[config.mk]
export PLATFORM = ihp-sg13g2
export DESIGN_NAME = sse_accumulator
export DESIGN_NICKNAME = d
export VERILOG_FILES = /design/src/rtl/sse_accumulator.sv
export SDC_FILE = /design/constraint.sdc
export NUM_CORES = 1
export LEC_CHECK = 0
export BUFFER_PORTS_ARGS = -buffer_cell sg13g2_buf_4
export CORE_MARGIN = 35
export CORE_UTILIZATION = 50
export DETAILED_ROUTE_END_ITERATION = 8
export GPL_ROUTABILITY_DRIVEN = 1
export SLEW_MARGIN = 15
export SYNTH_ARGS = -nofsm -noshare
export SYNTH_HDL_FRONTEND = slang
export SYNTH_SLANG_ARGS = --single-unit
[constraint.sdc]
create_clock -name clk -period 8.06 [get_ports clk]
set_input_delay 0 -clock clk [delete_from_list [all_inputs] [get_ports clk]]
set_output_delay 0 -clock clk [all_outputs]
set_load 0.03 [all_outputs]
[src/rtl/sse_accumulator.sv]
// Sum-of-squares accumulator: Q10.10 residuals squared into a 40-bit Q30.10 total.
// Define SSE_SATURATE_EN to clamp the total at all-ones on overflow instead of wrapping.
module sse_accumulator (
    input  logic        clk,
    input  logic        reset,
    input  logic        start,
    input  logic [15:0] n_samples,
    input  logic [19:0] ei,
    input  logic        ei_valid,
    output logic        ei_ready,
    output logic [39:0] sse,
    output logic        busy,
    output logic        done,
    output logic        ovf
);

    typedef enum logic [1:0] {S_IDLE, S_ACCUM, S_DRAIN, S_DONE} state_t;

    state_t              r_state;
    state_t              w_next;
    logic [15:0]         r_count;
    logic [39:0]         r_sq;
    logic                r_sq_vld;
    logic [39:0]         r_sse;
    logic                r_ovf;

    logic                w_accept;
    logic                w_hs;
    logic signed [39:0]  w_ei_ext;
    logic [39:0]         w_prod;
    logic [39:0]         w_sq;
    logic [40:0]         w_sum;
    logic [39:0]         w_sse_next;

    assign w_accept = (r_state == S_IDLE) && start;
    assign w_hs     = (r_state == S_ACCUM) && ei_valid;

    // Square is never negative, so a logical shift drops the 10 extra fraction bits.
    assign w_ei_ext = {{20{ei[19]}}, ei};
    assign w_prod   = w_ei_ext * w_ei_ext;
    assign w_sq     = w_prod >> 10;
    assign w_sum    = {1'b0, r_sse} + {1'b0, r_sq};

`ifdef SSE_SATURATE_EN
    assign w_sse_next = w_sum[40] ? '1 : w_sum[39:0];
`else
    assign w_sse_next = w_sum[39:0];
`endif

    always_ff @(posedge clk or negedge reset) begin
        if (!reset) r_state <= S_IDLE;
        else        r_state <= w_next;
    end

    always_comb begin
        w_next = r_state;
        unique case (r_state)
            S_IDLE:  if (start) w_next = (n_samples == 16'd0) ? S_DONE : S_ACCUM;
            S_ACCUM: if (ei_valid && (r_count == 16'd1)) w_next = S_DRAIN;
            S_DRAIN: w_next = S_DONE;
            S_DONE:  w_next = S_IDLE;
            default: w_next = S_IDLE;
        endcase
    end

    always_ff @(posedge clk or negedge reset) begin
        if (!reset) begin
            r_count  <= '0;
            r_sq     <= '0;
            r_sq_vld <= 1'b0;
            r_sse    <= '0;
            r_ovf    <= 1'b0;
        end else if (w_accept) begin
            r_count  <= n_samples;
            r_sq     <= '0;
            r_sq_vld <= 1'b0;
            r_sse    <= '0;
            r_ovf    <= 1'b0;
        end else begin
            r_sq_vld <= w_hs;
            if (w_hs) begin
                r_sq    <= w_sq;
                r_count <= r_count - 16'd1;
            end
            if (r_sq_vld) begin
                r_sse <= w_sse_next;
                if (w_sum[40]) r_ovf <= 1'b1;
            end
        end
    end

    always_comb begin
        ei_ready = 1'b0;
        busy     = 1'b1;
        done     = 1'b0;
        unique case (r_state)
            S_IDLE:  busy     = 1'b0;
            S_ACCUM: ei_ready = 1'b1;
            S_DRAIN: ;
            S_DONE:  done     = 1'b1;
            default: busy     = 1'b0;
        endcase
    end

    assign sse = r_sse;
    assign ovf = r_ovf;

endmodule

# Word level (Yosys, flattened, before mapping)
# Index checks and enable logic that the tools add are counted.
# Widths: inputs -> output; s select.
# op_classes
add_sub_neg,2
n_mul,1
n_eq_ne,6
muxes,17
n_reduce_logical,10
# op_table
cell,count
$mux 40,4
$add 40x40->41,1
$mul 20x20->40,1
$mux 16,2
$eq 16x1->1 const B,1
$logic_not 16->1,1
$sub 16x1->16 const B,1
$pmux 2 s4,1
$mux 1,7
$mux 2,3
$reduce_bool 2->1,3
$eq 2x2->1 const B,2
$reduce_and 2->1,2
$logic_and 1x1->1,3
$eq 2x1->1 const B,1
$logic_not 2->1,1
$ne 2x1->1 const B,1
$ne 2x2->1 const B,1
# totals
reg_bits,100

# Logic depth before layout (Yosys ltp)
# Gate-level depths: netlist (run 1).
# depth
depth_word,4
depth_mapped,37
mapped_depth_nobuf,23

# Worst setup path after synthesis (run 1)
# No wires, ideal clock.
# synth_timing
path_type,in2reg
startpoint,input ei[13]
endpoint,register r_sq[23]
setup_ns,0.128
arrival_time_ns,3.701
t_required_ns,7.932
setup_slack_ns,4.231
stages,32
n_path_buf,9
path_cell_list,buf_4 and2_1 xnor2_1 xor2_1 xnor2_1 buf_4 mux2_1 nor4_2 a21o_1 buf_2 a21oi_1 or3_1 buf_1 and3_1 nor4_1 xor2_1 buf_2 xor2_1 buf_2 mux2_1 nand4_1 buf_2 nand4_1 or4_1 buf_4 nand3_1 buf_4 a21oi_2 o21ai_1 a221oi_1 xnor2_1 o21ai_1
# synth_between
elab_chain_cells,3
# synth_lines
item,line_no,rtl
from (decl),8,"input logic [19:0] ei,"
$mul 20x20->40,40,assign w_prod = w_ei_ext * w_ei_ext;
$mux 40,81,if (w_hs) begin
$mux 40,73,end else if (w_accept) begin
to (signal assigned),82,r_sq <= w_sq;
to (decl),22,logic [39:0] r_sq;
# No other way between the ends. The select of a mux whose other input is x is not followed.
# A chain may end at the register's enable or synchronous reset.

# Worst setup path in the final report (run 1)
# layout_timing
startpoint,input ei[15]
endpoint,register r_sq[23]
# The elaborated chain is that of the path after synthesis.

==> results by group, run 1 <==
Outcome
  – Result of the run: finished with violations
  – Violated checks: fanout limit

Critical path
  – Crit-path max cell delay: ~0.36 ns
  – CP Launch Point: ei[15]
  – Critical Path Source Type: primary input
  – Critical-path top delay cell: sg13g2_nor4_1
  – Worst R2R Start: sse[0]$_DFFE_PN0P_
  – Worst Path Required: between 8 and 9 ns
  – CP dominant cell by count: sg13g2_buf_1
  – Kind of end point of the critical path: flop
  – Crit Path Max Fanout: 8
  – Kind of critical path: in2reg
  – R2R setup slack: 4.03 ns
  – Data arrival time at the worst-slack endpoint: around 5.2 ns

Route
  – Router iterations before antenna repair: 6
  – Drt first-iter violations: between 2k and 2.5k
  – Total Metal3 wirelength after detailed routing: between 60000 and 70000 um
  – Total routed wire length on the Metal2 layer: 61700 um
  – Total DRC errors in the routed layout: 0
  – Detail-routed net length per standard cell: 27.3 um
  – Total Wirelength: ~130000 um
  – Top routing layer used: Metal5
  – Total length of routed Metal4 wires: ~8300 um
  – Vias: approximately 34k
  – Ratio of routed vias to standard cells: 6.95
  – Count of nets left with antenna violations after detail routing: 0

Timing
  – Crit path setup slack, layout: 2.92 ns
  – Pins Over Slew Limit: 0
  – Worst slack on hold paths: around 0.018 ns
  – Clock Skew: roughly 0.0076 ns
  – RSZ-0062 raised after global routing: false
  – Slew at the pin closest to its max-slew limit: roughly 0.63 ns
  – Maximum frequency from static timing analysis: roughly 190 MHz
  – Worst slew margin relative to its limit: 74.7%
  – Post-layout minimum cycle time: 5.14 ns
  – Sum of negative setup slack: 0 ns
  – Period Utilization, post-route: between 60 and 70%
  – Number of max-fanout violations in the final report: 1
  – Total count of hold-check failures in the final report: 0
  – Final setup violation count: 0

Cells and area
  – Fillers: 7259
  – Total non-filler cell area in the finished layout: between 0.05 and 0.06 mm^2
  – Total inserted antenna cells: 0
  – Footprint of the multi-input gates: 0.0448 mm^2
  – Combined flip-flop and latch cell area: 0.00441 mm^2
  – Layout cell share with drive strength beyond 1: between 2 and 3%
  – Synthesis-to-layout area growth: -5.99%
  – Nets: between 4k and 5k

Floorplan
  – Effective utilization at floorplan: approximately half
  – Horizontal die dimension: slightly above 400 um
  – Die H: a little over 400 um
  – Tapcells: 0
  – Overall die area: ~0.17 mm^2
  – Core Rows: 89
  – Core ar.: about 0.11 mm^2
  – Count of boundary I/O pins: 84

Global route
  – Maximum number of pins on one net before global-route repair: 17
  – Total routing usage reported by global routing: under 10%
  – Via count of the first global-routing pass: approximately 32k
  – Wire length of the first global-routing pass: 207000 um
  – Grt ovf: 0
  – Number of antenna violations at the first check in global routing: 0

Pwr
  – Switch share: between 50% and 60%
  – Power density over cell area: ~160 mW/mm^2
  – Logic pwr share: between 80% and 90%
  – Static Leakage: approximately 3900 nW
  – Net Sw Power: around 4.7 mW
  – Relative contribution of the clock network to total power: about 5.0%
  – Reg power frac: a little over a tenth
  – VDD IR max: between 0.01 and 0.015 V
  – Cell-internal power: roughly 4.1 mW

Clocking
  – Clock latency of the later-clocked register in the worst-skew pair: ~0.22 ns
  – Number of buffers added to fix hold violations after cts: 13
  – Number of H-tree branching levels: 4
  – Inserted Clock Buffers: 17
  – Number of setup buffers added after CTS: 0
  – TritonCTS clock tree: built
  – Clock root buffer master: sg13g2_buf_16
  – Post-CTS clock slew at the launch and capture registers of the worst setup and hold paths: approximately 0.02 ns
  – Total clock sinks: 90
  – CTS max path bufs: 2
  – Number of instances resized during post-cts repair: 0

Logic synthesis
  – Avg Cell Area, Syn: 11.1 um^2
  – Synth cell count leaders: sg13g2_nand2_1, sg13g2_xnor2_1, sg13g2_o21ai_1
  – Post-synth top area share: 13.3%
  – Number of unique standard cell types used by synthesis: 39
  – Synth area leaders: sg13g2_xnor2_1, sg13g2_dfrbpq_1, sg13g2_o21ai_1
  – Share of synthesized area occupied by flip-flops and latches: 7.60%
  – Cell count after synthesis: ~5.2k
  – Number of storage elements in the synthesis netlist: 90
  – Post-synth net total: around 5.2k
  – Dominant cell by count in the synthesized netlist: sg13g2_nand2_1
  – Yosys synthesis warning count: 1
  – Leading register cell type out of synthesis: sg13g2_dfrbpq_1
  – Summed instance area of the synthesized netlist: 0.0580 mm^2
  – Most area-hungry cell type in the Yosys netlist: sg13g2_xnor2_1

Place
  – Instance area after placement: approximately 0.053 mm^2
  – Setup WS pre-CTS: about 2.8 ns
  – Buffers on Ports: slightly above 80
  – Routability Congestion: roughly 0.53
  – DP Wirelength: 113000 um

Hold path
  – Worst Min Path Start: n_samples[6]
  – Class of the tightest hold or removal check: in2reg

Flow run
  – Number of max-capacitance violations reported: 0
power groups by stage:
stage	combinational, mW	clock (mW)	sequential (mW)
6_report	7.42	0.443	0.972
5_1_grt	8.19	0.462	0.993
4_1_cts	7.34	0.446	0.975
3_5_place_dp	7.32	0	0.979
3_3_place_gp	7.21	0	0.975
2_1_floorplan	6.35	0	0.955
worst max-delay path: cells and delay by family:
| family | cells | cell delay (ns) |
|---|---|---|
| AOI/OAI and AO/OA | 6 | 0.83 |
| and+or+nand+nor | 10 | 1.82 |
| xor gates and xnor gates | 7 | 1.36 |
| buffers and inverters | 7 | 1.21 |
metrics by stage:
stage	utilization, %	cells	total power, mW
after global placement	46.7	4880	8.18
after CTS	47.6	4916	8.76
after detailed placement	46.7	4880	8.30
after floorplan	-	5204	7.30
after global routing	47.6	4917	9.64
final	47.6	4917	8.84
cell type report:
| class | instances | share of cell area, % |
|---|---|---|
| sequential | 90 | 8.09 |
| inverter | 107 | 1.09 |
| clock inverter | 6 | 0.0599 |
| clock buffer | 17 | 1.41 |
| timing repair buffer | 438 | 7.17 |
| multi-input combinational | 4259 | 82.2 |
final timing paths:
check,endpoint,cells after the start
min in group asynchronous,r_count[6]$_DFFE_PN0P_,2
setup reg to reg,sse[39]$_DFFE_PN0P_,23
hold / removal,r_count[6]$_DFFE_PN0P_,3
hold reg to reg,r_count[8]$_DFFE_PN0P_,2
max in group asynchronous,sse[0]$_DFFE_PN0P_,6
setup / recovery,r_sq[23]$_DFFE_PN0P_,30
logic make-up (layout without fill, tap and decap cells):
| group | after synthesis | in the layout | share of synthesized area, % |
|---|---|---|---|
| muxes | 97 | 97 | 3.03 |
| DFF | 90 | 90 | 7.60 |
| xor gates and xnor gates | 753 | 753 | 18.8 |
| buffers and inverters | 855 | 568 | 15.1 |
| and+or+nand+nor | 2180 | 2180 | 33.5 |
| AOI/OAI and AO/OA | 1229 | 1229 | 21.8 |
layout by cell type, fill, tap and decap left out, types with 7 or more instances in the layout:
| master | count |
|---|---|
| sg13g2_or4_1 | 25 |
| sg13g2_inv_2 | 7 |
| sg13g2_xnor2_1 | 532 |
| sg13g2_or2_1 | 78 |
| sg13g2_a21o_1 | 159 |
| sg13g2_a221oi_1 | 117 |
| sg13g2_and2_1 | 166 |
| sg13g2_a21oi_1 | 337 |
| sg13g2_nand3b_1 | 40 |
| sg13g2_nor4_2 | 10 |
| sg13g2_nor3_1 | 138 |
| sg13g2_and4_1 | 50 |
| sg13g2_inv_1 | 106 |
| sg13g2_nand2_2 | 12 |
| sg13g2_o21ai_1 | 458 |
| sg13g2_nand2b_1 | 134 |
| sg13g2_nand4_1 | 127 |
| sg13g2_or3_1 | 40 |
| sg13g2_dfrbpq_1 | 90 |
| sg13g2_nand3_1 | 181 |
| sg13g2_nor4_1 | 74 |
| sg13g2_mux2_1 | 97 |
| sg13g2_nor2b_1 | 75 |
| sg13g2_buf_4 | 83 |
| sg13g2_buf_1 | 341 |
| sg13g2_dlygate4sd3_1 | 14 |
| sg13g2_and3_1 | 49 |
| sg13g2_buf_16 | 17 |
| sg13g2_nor2_1 | 403 |
| sg13g2_a22oi_1 | 151 |
| sg13g2_nand2_1 | 568 |
| sg13g2_xor2_1 | 221 |
layer usage:
layer / track usage [%] / vias up
Metal5: 0.0338 / -
Metal4: 0.372 / 25
Metal3: 17.0 / 1201
Metal2: 22.2 / 15834
Metal1: - / 17108
sequential cells by signal (all words and copies together) (netlist names):
name,cells
ovf,1
r_count,16
r_sq,30
r_sq_vld,1
r_state,2
sse,40
Power figures use the tool's default switching activity.
==> run 2, diff against run 1 <==
==> constraint.sdc (replaced) <==
create_clock -name clk -period 5.1 [get_ports clk]
set_input_delay 0 -clock clk [delete_from_list [all_inputs] [get_ports clk]]
set_output_delay 0 -clock clk [all_outputs]
set_load 0.03 [all_outputs]
==> results by group, run 2 (same netlist as run 1, synthesis figures left out) <==
Outcome
  – Result of the run: finished with violations
  – Violated checks: fanout limit

Critical path
  – Crit Path Max Fanout: 8 (unchanged)
  – Kind of end point of the critical path: flop
  – Data arrival time at the worst-slack endpoint: 4.68 ns (-0.55 ns)
  – Critical Path Source Type: primary input
  – Worst Path Required: 5.19 ns (-2.96 ns)
  – Kind of critical path: in2reg

Route
  – Count of nets left with antenna violations after detail routing: 0 (unchanged)
  – Router iterations before antenna repair: 5 (-1)
  – Ratio of routed vias to standard cells: 6.92 (-0.46%)
  – Drt first-iter violations: 2195 (-7.8%)
  – Total Wirelength: 136000 um (+1.7%)
  – Vias: 34.6k (+1.2%)
  – Total DRC errors in the routed layout: 0 (unchanged)
  – Detail-routed net length per standard cell: 27.3 um (about the same)

Cells and area
  – Total non-filler cell area in the finished layout: 0.0552 mm^2 (+1.3%)
  – Total inserted antenna cells: 0 (unchanged)
  – Combined flip-flop and latch cell area: 0.00441 mm^2 (unchanged)
  – Nets: 5035 (+1.7%)
  – Layout cell share with drive strength beyond 1: 3.40% (+0.43 points)
  – Fillers: 7426 (+2.3%)
  – Number of flip-flops under the largest register name: 40 (unchanged)
  – Commonest cells after routing, fill and taps aside: sg13g2_nand2_1, sg13g2_xnor2_1, sg13g2_o21ai_1
  – Synthesis-to-layout area growth: -4.81%
  – Footprint of the multi-input gates: 0.0448 mm^2 (unchanged)
  – Most common library cell in the layout ignoring fill and taps: sg13g2_nand2_1

Timing
  – Final setup violation count: 0 (unchanged)
  – Maximum frequency from static timing analysis: between 200 and 250 MHz
  – Total count of hold-check failures in the final report: 0 (unchanged)
  – Worst slack on hold paths: 0.0238 ns (+0.00548 ns)
  – Period Utilization, post-route: between 90% and 100%
  – Pins Over Slew Limit: 0 (unchanged)
  – Sum of negative setup slack: 0 ns (unchanged)
  – Number of max-fanout violations in the final report: 1 (unchanged)
  – Slew at the pin closest to its max-slew limit: 0.511 ns (-0.122 ns)
  – Post-layout minimum cycle time: between 4 and 5 ns
  – Worst slew margin relative to its limit: 79.6% (+4.9 points)
  – RSZ-0062 raised after global routing: false
  – Clock Skew: 0.00554 ns (-0.00203 ns)

Clocking
  – Clock latency of the later-clocked register in the worst-skew pair: 0.21 ns (about the same)
  – CTS max path bufs: 2 (unchanged)
  – Number of H-tree branching levels: 4 (unchanged)
  – TritonCTS clock tree: built
  – Inserted Clock Buffers: 17 (unchanged)
  – Post-CTS clock slew at the launch and capture registers of the worst setup and hold paths: 0.02 ns (about the same)
  – Total clock sinks: 90 (unchanged)
  – Clock root buffer master: sg13g2_buf_16

Floorplan
  – Core ar.: 0.114 mm^2 (unchanged)
  – Effective utilization at floorplan: 50.7% (unchanged)
  – Horizontal die dimension: 411 um (unchanged)
  – Die H: 411 um (unchanged)
  – Overall die area: 0.169 mm^2 (unchanged)
  – Core Rows: 89 (unchanged)
  – Count of boundary I/O pins: 84 (unchanged)
  – Tapcells: 0 (unchanged)

Place
  – DP Wirelength: 116000 um (+2.4%)
  – Instance area after placement: 0.0541 mm^2 (+1.2%)
  – Routability Congestion: 0.555 (+4.0%)
  – Buffers on Ports: 83 (unchanged)

Global route
  – Total routing usage reported by global routing: 9.98% (+0.19 points)
  – Grt ovf: 0 (unchanged)
  – Maximum number of pins on one net before global-route repair: 17 (unchanged)
  – Number of antenna violations at the first check in global routing: 0 (unchanged)
  – Wire length of the first global-routing pass: 210000 um (+1.6%)
  – Via count of the first global-routing pass: 32.6k (+0.38%)

Hold path
  – Class of the tightest hold or removal check: in2reg

Pwr
  – Static Leakage: 3870 nW (-1.9%)
  – VDD IR max: 0.0358 V (+180%)
  – Power density over cell area: 257 mW/mm^2 (+58%)

Flow run
  – Number of max-capacitance violations reported: 0 (unchanged)
[run 2: cell types whose count changed in the layout (fill, tap and decap cells not counted), sizes merged]
cell,previous run,this run
dlygate4sd3,14,15
buf,441,522
[run 2: timing repair]
action,CTS,global route
hold endpoints to repair,16,0
setup buffers,0,2
setup endpoints to repair,0,2
resized for setup,0,0
hold buffers,15,0
[run 2: cell type report]
| type | instances | area share, % |
|---|---|---|
| timing repair buffer | 520 | 8.32 |
| clock inverter | 6 | 0.0592 |
| inverter | 107 | 1.08 |
| sequential | 90 | 7.99 |
| clock buffer | 17 | 1.40 |
| multi-input combinational | 4259 | 81.2 |
[run 2: per-layer routing]
| layer | wire [um] | track usage (%) | vias to the layer above |
|---|---|---|---|
| Metal5 | 712 | 0.159 | - |
| Metal2 | 62900 | 23.0 | 15919 |
| Metal1 | - | - | 17294 |
| Metal3 | 63800 | 17.0 | 1348 |
| Metal4 | 9010 | 0.312 | 18 |
[run 2: through the flow]
| step | setup slack (ns) | cells | utilization [%] | power (mW) |
|---|---|---|---|---|
| 6_report | 0.502 | 4999 | 48.2 | 14.2 |
| 2_1_floorplan | 1.27 | 5204 | - | 11.5 |
| 5_1_grt | 0.114 | 4999 | 48.2 | 15.5 |
| 3_5_place_dp | 0.182 | 4959 | 47.3 | 13.3 |
| 3_3_place_gp | 0.264 | 4959 | 47.3 | 13.2 |
| 4_1_cts | 0.406 | 4997 | 48.2 | 14.1 |
[run 2: path summary, 6_finish.rpt]
path	start	depth (start not counted)	to	slack, ns
worst max-delay path	ei[5]	28	r_sq[17]$_DFFE_PN0P_	0.50
worst min-delay path	n_samples[3]	3	r_count[3]$_DFFE_PN0P_	0.02
worst max register to register	sse[0]$_DFFE_PN0P_	23	sse[39]$_DFFE_PN0P_	1.05
worst min register to register	r_count[3]$_DFFE_PN0P_	2	r_count[3]$_DFFE_PN0P_	0.29
max in group asynchronous	reset	6	r_sq[6]$_DFFE_PN0P_	3.77
min in group asynchronous	reset	2	r_state[1]$_DFFE_PN0P_	0.37
[run 2: critical path, stage by stage]
cell and delay, ns:
sg13g2_buf_4 0.10, sg13g2_buf_1 0.20, sg13g2_buf_1 0.15, sg13g2_buf_1 0.16
sg13g2_buf_1 0.18, sg13g2_a22oi_1 0.14, sg13g2_o21ai_1 0.34, sg13g2_mux2_1 0.24
sg13g2_a221oi_1 0.16, sg13g2_o21ai_1 0.15, sg13g2_xnor2_1 0.15, sg13g2_a221oi_1 0.24
sg13g2_xnor2_1 0.19, sg13g2_xor2_1 0.23, sg13g2_nand2_1 0.11, sg13g2_a21o_1 0.16
sg13g2_a21oi_1 0.09, sg13g2_o21ai_1 0.10, sg13g2_a221oi_1 0.32, sg13g2_nor4_1 0.12
sg13g2_nor4_2 0.21, sg13g2_a221oi_1 0.13, sg13g2_o21ai_1 0.27, sg13g2_nor2b_1 0.16
sg13g2_nand2b_1 0.08, sg13g2_a221oi_1 0.09, sg13g2_xor2_1 0.13, sg13g2_o21ai_1 0.09
[run 2: where the power goes]
part / internal [mW] / switching [mW]
Clock: 0.484 / 0.210
Combinational: 4.71 / 7.24
Sequential: 1.36 / 0.178
Total: 6.55 / 7.63
==> run 3, diff against run 2 <==
==> constraint.sdc (replaced) <==
create_clock -name clk -period 4.8 [get_ports clk]
set_input_delay 0 -clock clk [delete_from_list [all_inputs] [get_ports clk]]
set_output_delay 0 -clock clk [all_outputs]
set_load 0.03 [all_outputs]
==> results by group, run 3 (same netlist as run 1, synthesis figures left out) <==
Floorplan
  – Overall die area: 0.169 mm^2 (unchanged)
  – Horizontal die dimension: 411 um (unchanged)
  – Effective utilization at floorplan: 50.7% (unchanged)
  – Count of boundary I/O pins: 84 (unchanged)
  – Core ar.: 0.114 mm^2 (unchanged)
  – Tapcells: 0 (unchanged)
  – Core Rows: 89 (unchanged)
  – Die H: 411 um (unchanged)

Timing
  – Maximum frequency from static timing analysis: around 220 MHz
  – Final setup violation count: 0 (unchanged)
  – RSZ-0062 raised after global routing: false
  – Clock Skew: 0.00924 ns (+0.00370 ns)
  – Pins Over Slew Limit: 0 (unchanged)
  – Total count of hold-check failures in the final report: 0 (unchanged)
  – Worst slew margin relative to its limit: 78.9% (-0.71 points)
  – Worst slack on hold paths: 0.0255 ns (+0.00163 ns)
  – Slew at the pin closest to its max-slew limit: 0.529 ns (+0.0179 ns)
  – Post-layout minimum cycle time: 4.47 ns
  – Sum of negative setup slack: 0 ns (unchanged)
  – Period Utilization, post-route: 93.1%
  – Number of max-fanout violations in the final report: 1 (unchanged)

Hold path
  – Cell count of the worst hold path: 3 (unchanged)
  – Worst Min Path Start: n_samples[6]
  – Class of the tightest hold or removal check: in2reg
  – Worst Hold Path EP: r_count[6]$_DFFE_PN0P_

Clocking
  – CTS max path bufs: 2 (unchanged)
  – Number of H-tree branching levels: 4 (unchanged)
  – TritonCTS clock tree: built
  – Number of instances resized during post-cts repair: 0 (unchanged)
  – Inserted Clock Buffers: 17 (unchanged)
  – Clock root buffer master: sg13g2_buf_16
  – Total clock sinks: 90 (unchanged)
  – Post-CTS clock slew at the launch and capture registers of the worst setup and hold paths: 0.02 ns (about the same)
  – Clock latency of the later-clocked register in the worst-skew pair: 0.22 ns (about the same)

Pwr
  – Cell-internal power: 7.04 mW (+7.5%)
  – Logic pwr share: 84.4% (about the same)
  – Power density over cell area: 272 mW/mm^2 (+6.0%)
  – Switch share: 53.6% (-0.21 points)
  – Net Sw Power: 8.13 mW (+6.6%)
  – Static Leakage: 3860 nW (-0.18%)
  – Reg power frac: 10.7% (about the same)
  – Overall power after layout: 15.2 mW (+7.0%)
  – VDD IR max: 0.0171 V (-52%)
  – Relative contribution of the clock network to total power: 4.9% (about the same)

Critical path
  – Length in cells of the worst reg-to-reg path: 23 (unchanged)
  – R2R setup slack: 0.79 ns (-0.26 ns)
  – Reg2Reg Capture Point: sse[39]$_DFFE_PN0P_
  – Critical Path Source Type: primary input
  – Worst R2R Start: sse[0]$_DFFE_PN0P_
  – Worst Path Required: 4.89 ns (-0.30 ns)
  – Data arrival time at the worst-slack endpoint: 4.56 ns (-0.12 ns)
  – Kind of critical path: in2reg
  – Kind of end point of the critical path: flop
  – Crit Path Max Fanout: 8 (unchanged)

Route
  – Detail-routed net length per standard cell: 26.9 um (-1.5%)
  – Drt first-iter violations: 2324 (+5.9%)
  – Total Wirelength: 136000 um (-0.20%)
  – Router iterations before antenna repair: 5 (unchanged)
  – Ratio of routed vias to standard cells: 6.90 (-0.23%)
  – Vias: 35.0k (+1.1%)
  – Total DRC errors in the routed layout: 0 (unchanged)
  – Count of nets left with antenna violations after detail routing: 0 (unchanged)

Outcome
  – Result of the run: finished with violations
  – Violated checks: fanout limit

Cells and area
  – Most common library cell in the layout ignoring fill and taps: sg13g2_nand2_1
  – Layout cell share with drive strength beyond 1: 3.89% (+0.49 points)
  – Nets: 5102 (+1.3%)
  – Commonest cells after routing, fill and taps aside: sg13g2_nand2_1, sg13g2_xnor2_1, sg13g2_o21ai_1
  – Synthesis-to-layout area growth: -3.90%
  – Number of flip-flops under the largest register name: 40 (unchanged)
  – Fillers: 7285 (-1.9%)
  – Total inserted antenna cells: 0 (unchanged)

Global route
  – Wire length of the first global-routing pass: 210000 um (about the same)
  – Number of antenna violations at the first check in global routing: 0 (unchanged)
  – Maximum number of pins on one net before global-route repair: 17 (unchanged)
  – Via count of the first global-routing pass: 32.6k (+0.098%)
  – Grt ovf: 0 (unchanged)
  – Total routing usage reported by global routing: 9.97% (about the same)

Place
  – Buffers on Ports: 83 (unchanged)
  – Routability Congestion: 0.539 (-2.9%)
  – DP Wirelength: 116000 um (+0.27%)

Flow run
  – Number of max-capacitance violations reported: 0 (unchanged)
==> run 3: final cells by class <==
type	count	area, um^2	share of cell area (%)
Multi-Input combinational cell	4259	44800	80.4
Timing Repair Buffer	587	5120	9.19
Sequential cell	90	4410	7.91
Clock buffer	17	771	1.38
Inverter	107	595	1.07
Clock inverter	6	32.7	0.0586
==> run 3: repair_timing <==
item | in CTS | in global routing
hold buffers | 15 | 0
setup buffers | 0 | 3
endpoints found under the hold margin | 17 | 0
setup endpoints to repair | 0 | 6
==> run 3: per-layer routing <==
metal	global-route usage (%)	wire length, um	up-vias
Metal5	0.0238	372	-
Metal4	0.168	8440	41
Metal3	17.1	64000	1357
Metal2	23.2	63300	16148
Metal1	-	-	17417
==> run 3: how the worst max path moves through the flow <==
| stage | endpoint | slack (ns) | from | depth (start not counted) |
|---|---|---|---|---|
| 3_5_place_dp | r_sq[17]$_DFFE_PN0P_ | 0.17 | ei[10] | 26 |
| 3_3_place_gp | r_sq[23]$_DFFE_PN0P_ | 0.22 | ei[5] | 27 |
| 2_1_floorplan | r_sq[23]$_DFFE_PN0P_ | 0.97 | ei[13] | 32 |
| 4_1_cts | r_sq[17]$_DFFE_PN0P_ | 0.39 | ei[10] | 26 |
| 5_1_grt | r_sq[24]$_DFFE_PN0P_ | 0.0007 | ei[7] | 26 |
| 6_report | r_sq[23]$_DFFE_PN0P_ | 0.33 | ei[3] | 26 |
==> run 3: per-stage QoR <==
stage	setup WS, ns	utilization, %	cell area (um^2)	instances
after floorplan	0.971	-	58000	5204
after global placement	0.222	47.7	54700	5025
after detailed placement	0.168	47.7	54700	5025
after CTS	0.395	48.7	55700	5063
after global routing	0.000731	48.7	55700	5066
final	0.333	48.7	55700	5066
==> run 3: critical path: stages <==
cell and delay (ns):
sg13g2_buf_4 0.09, sg13g2_buf_1 0.19, sg13g2_buf_2 0.17, sg13g2_and2_1 0.12, sg13g2_xnor2_1 0.16, sg13g2_xnor2_1 0.34, sg13g2_xnor2_1 0.22, sg13g2_xnor2_1 0.15
sg13g2_o21ai_1 0.22, sg13g2_a221oi_1 0.16, sg13g2_nor4_2 0.25, sg13g2_xnor2_1 0.21, sg13g2_xor2_1 0.17, sg13g2_a22oi_1 0.15, sg13g2_nor2_2 0.14, sg13g2_xor2_1 0.33
sg13g2_mux2_1 0.23, sg13g2_nand4_1 0.09, sg13g2_nand4_1 0.21, sg13g2_or4_1 0.32, sg13g2_nand3_1 0.08, sg13g2_a21oi_2 0.08, sg13g2_o21ai_1 0.14, sg13g2_a221oi_1 0.11
sg13g2_xnor2_1 0.11, sg13g2_o21ai_1 0.08
==> run 3: power by group through the flow <==
stage               combinational [mW]  clock, mW  sequential (mW)
floorplan                         10.7          0             1.60
global placement                  12.5          0             1.63
detailed placement                12.6          0             1.64
CTS                               12.7      0.750             1.63
global route                      14.1      0.778             1.66
finish                            12.8      0.741             1.63
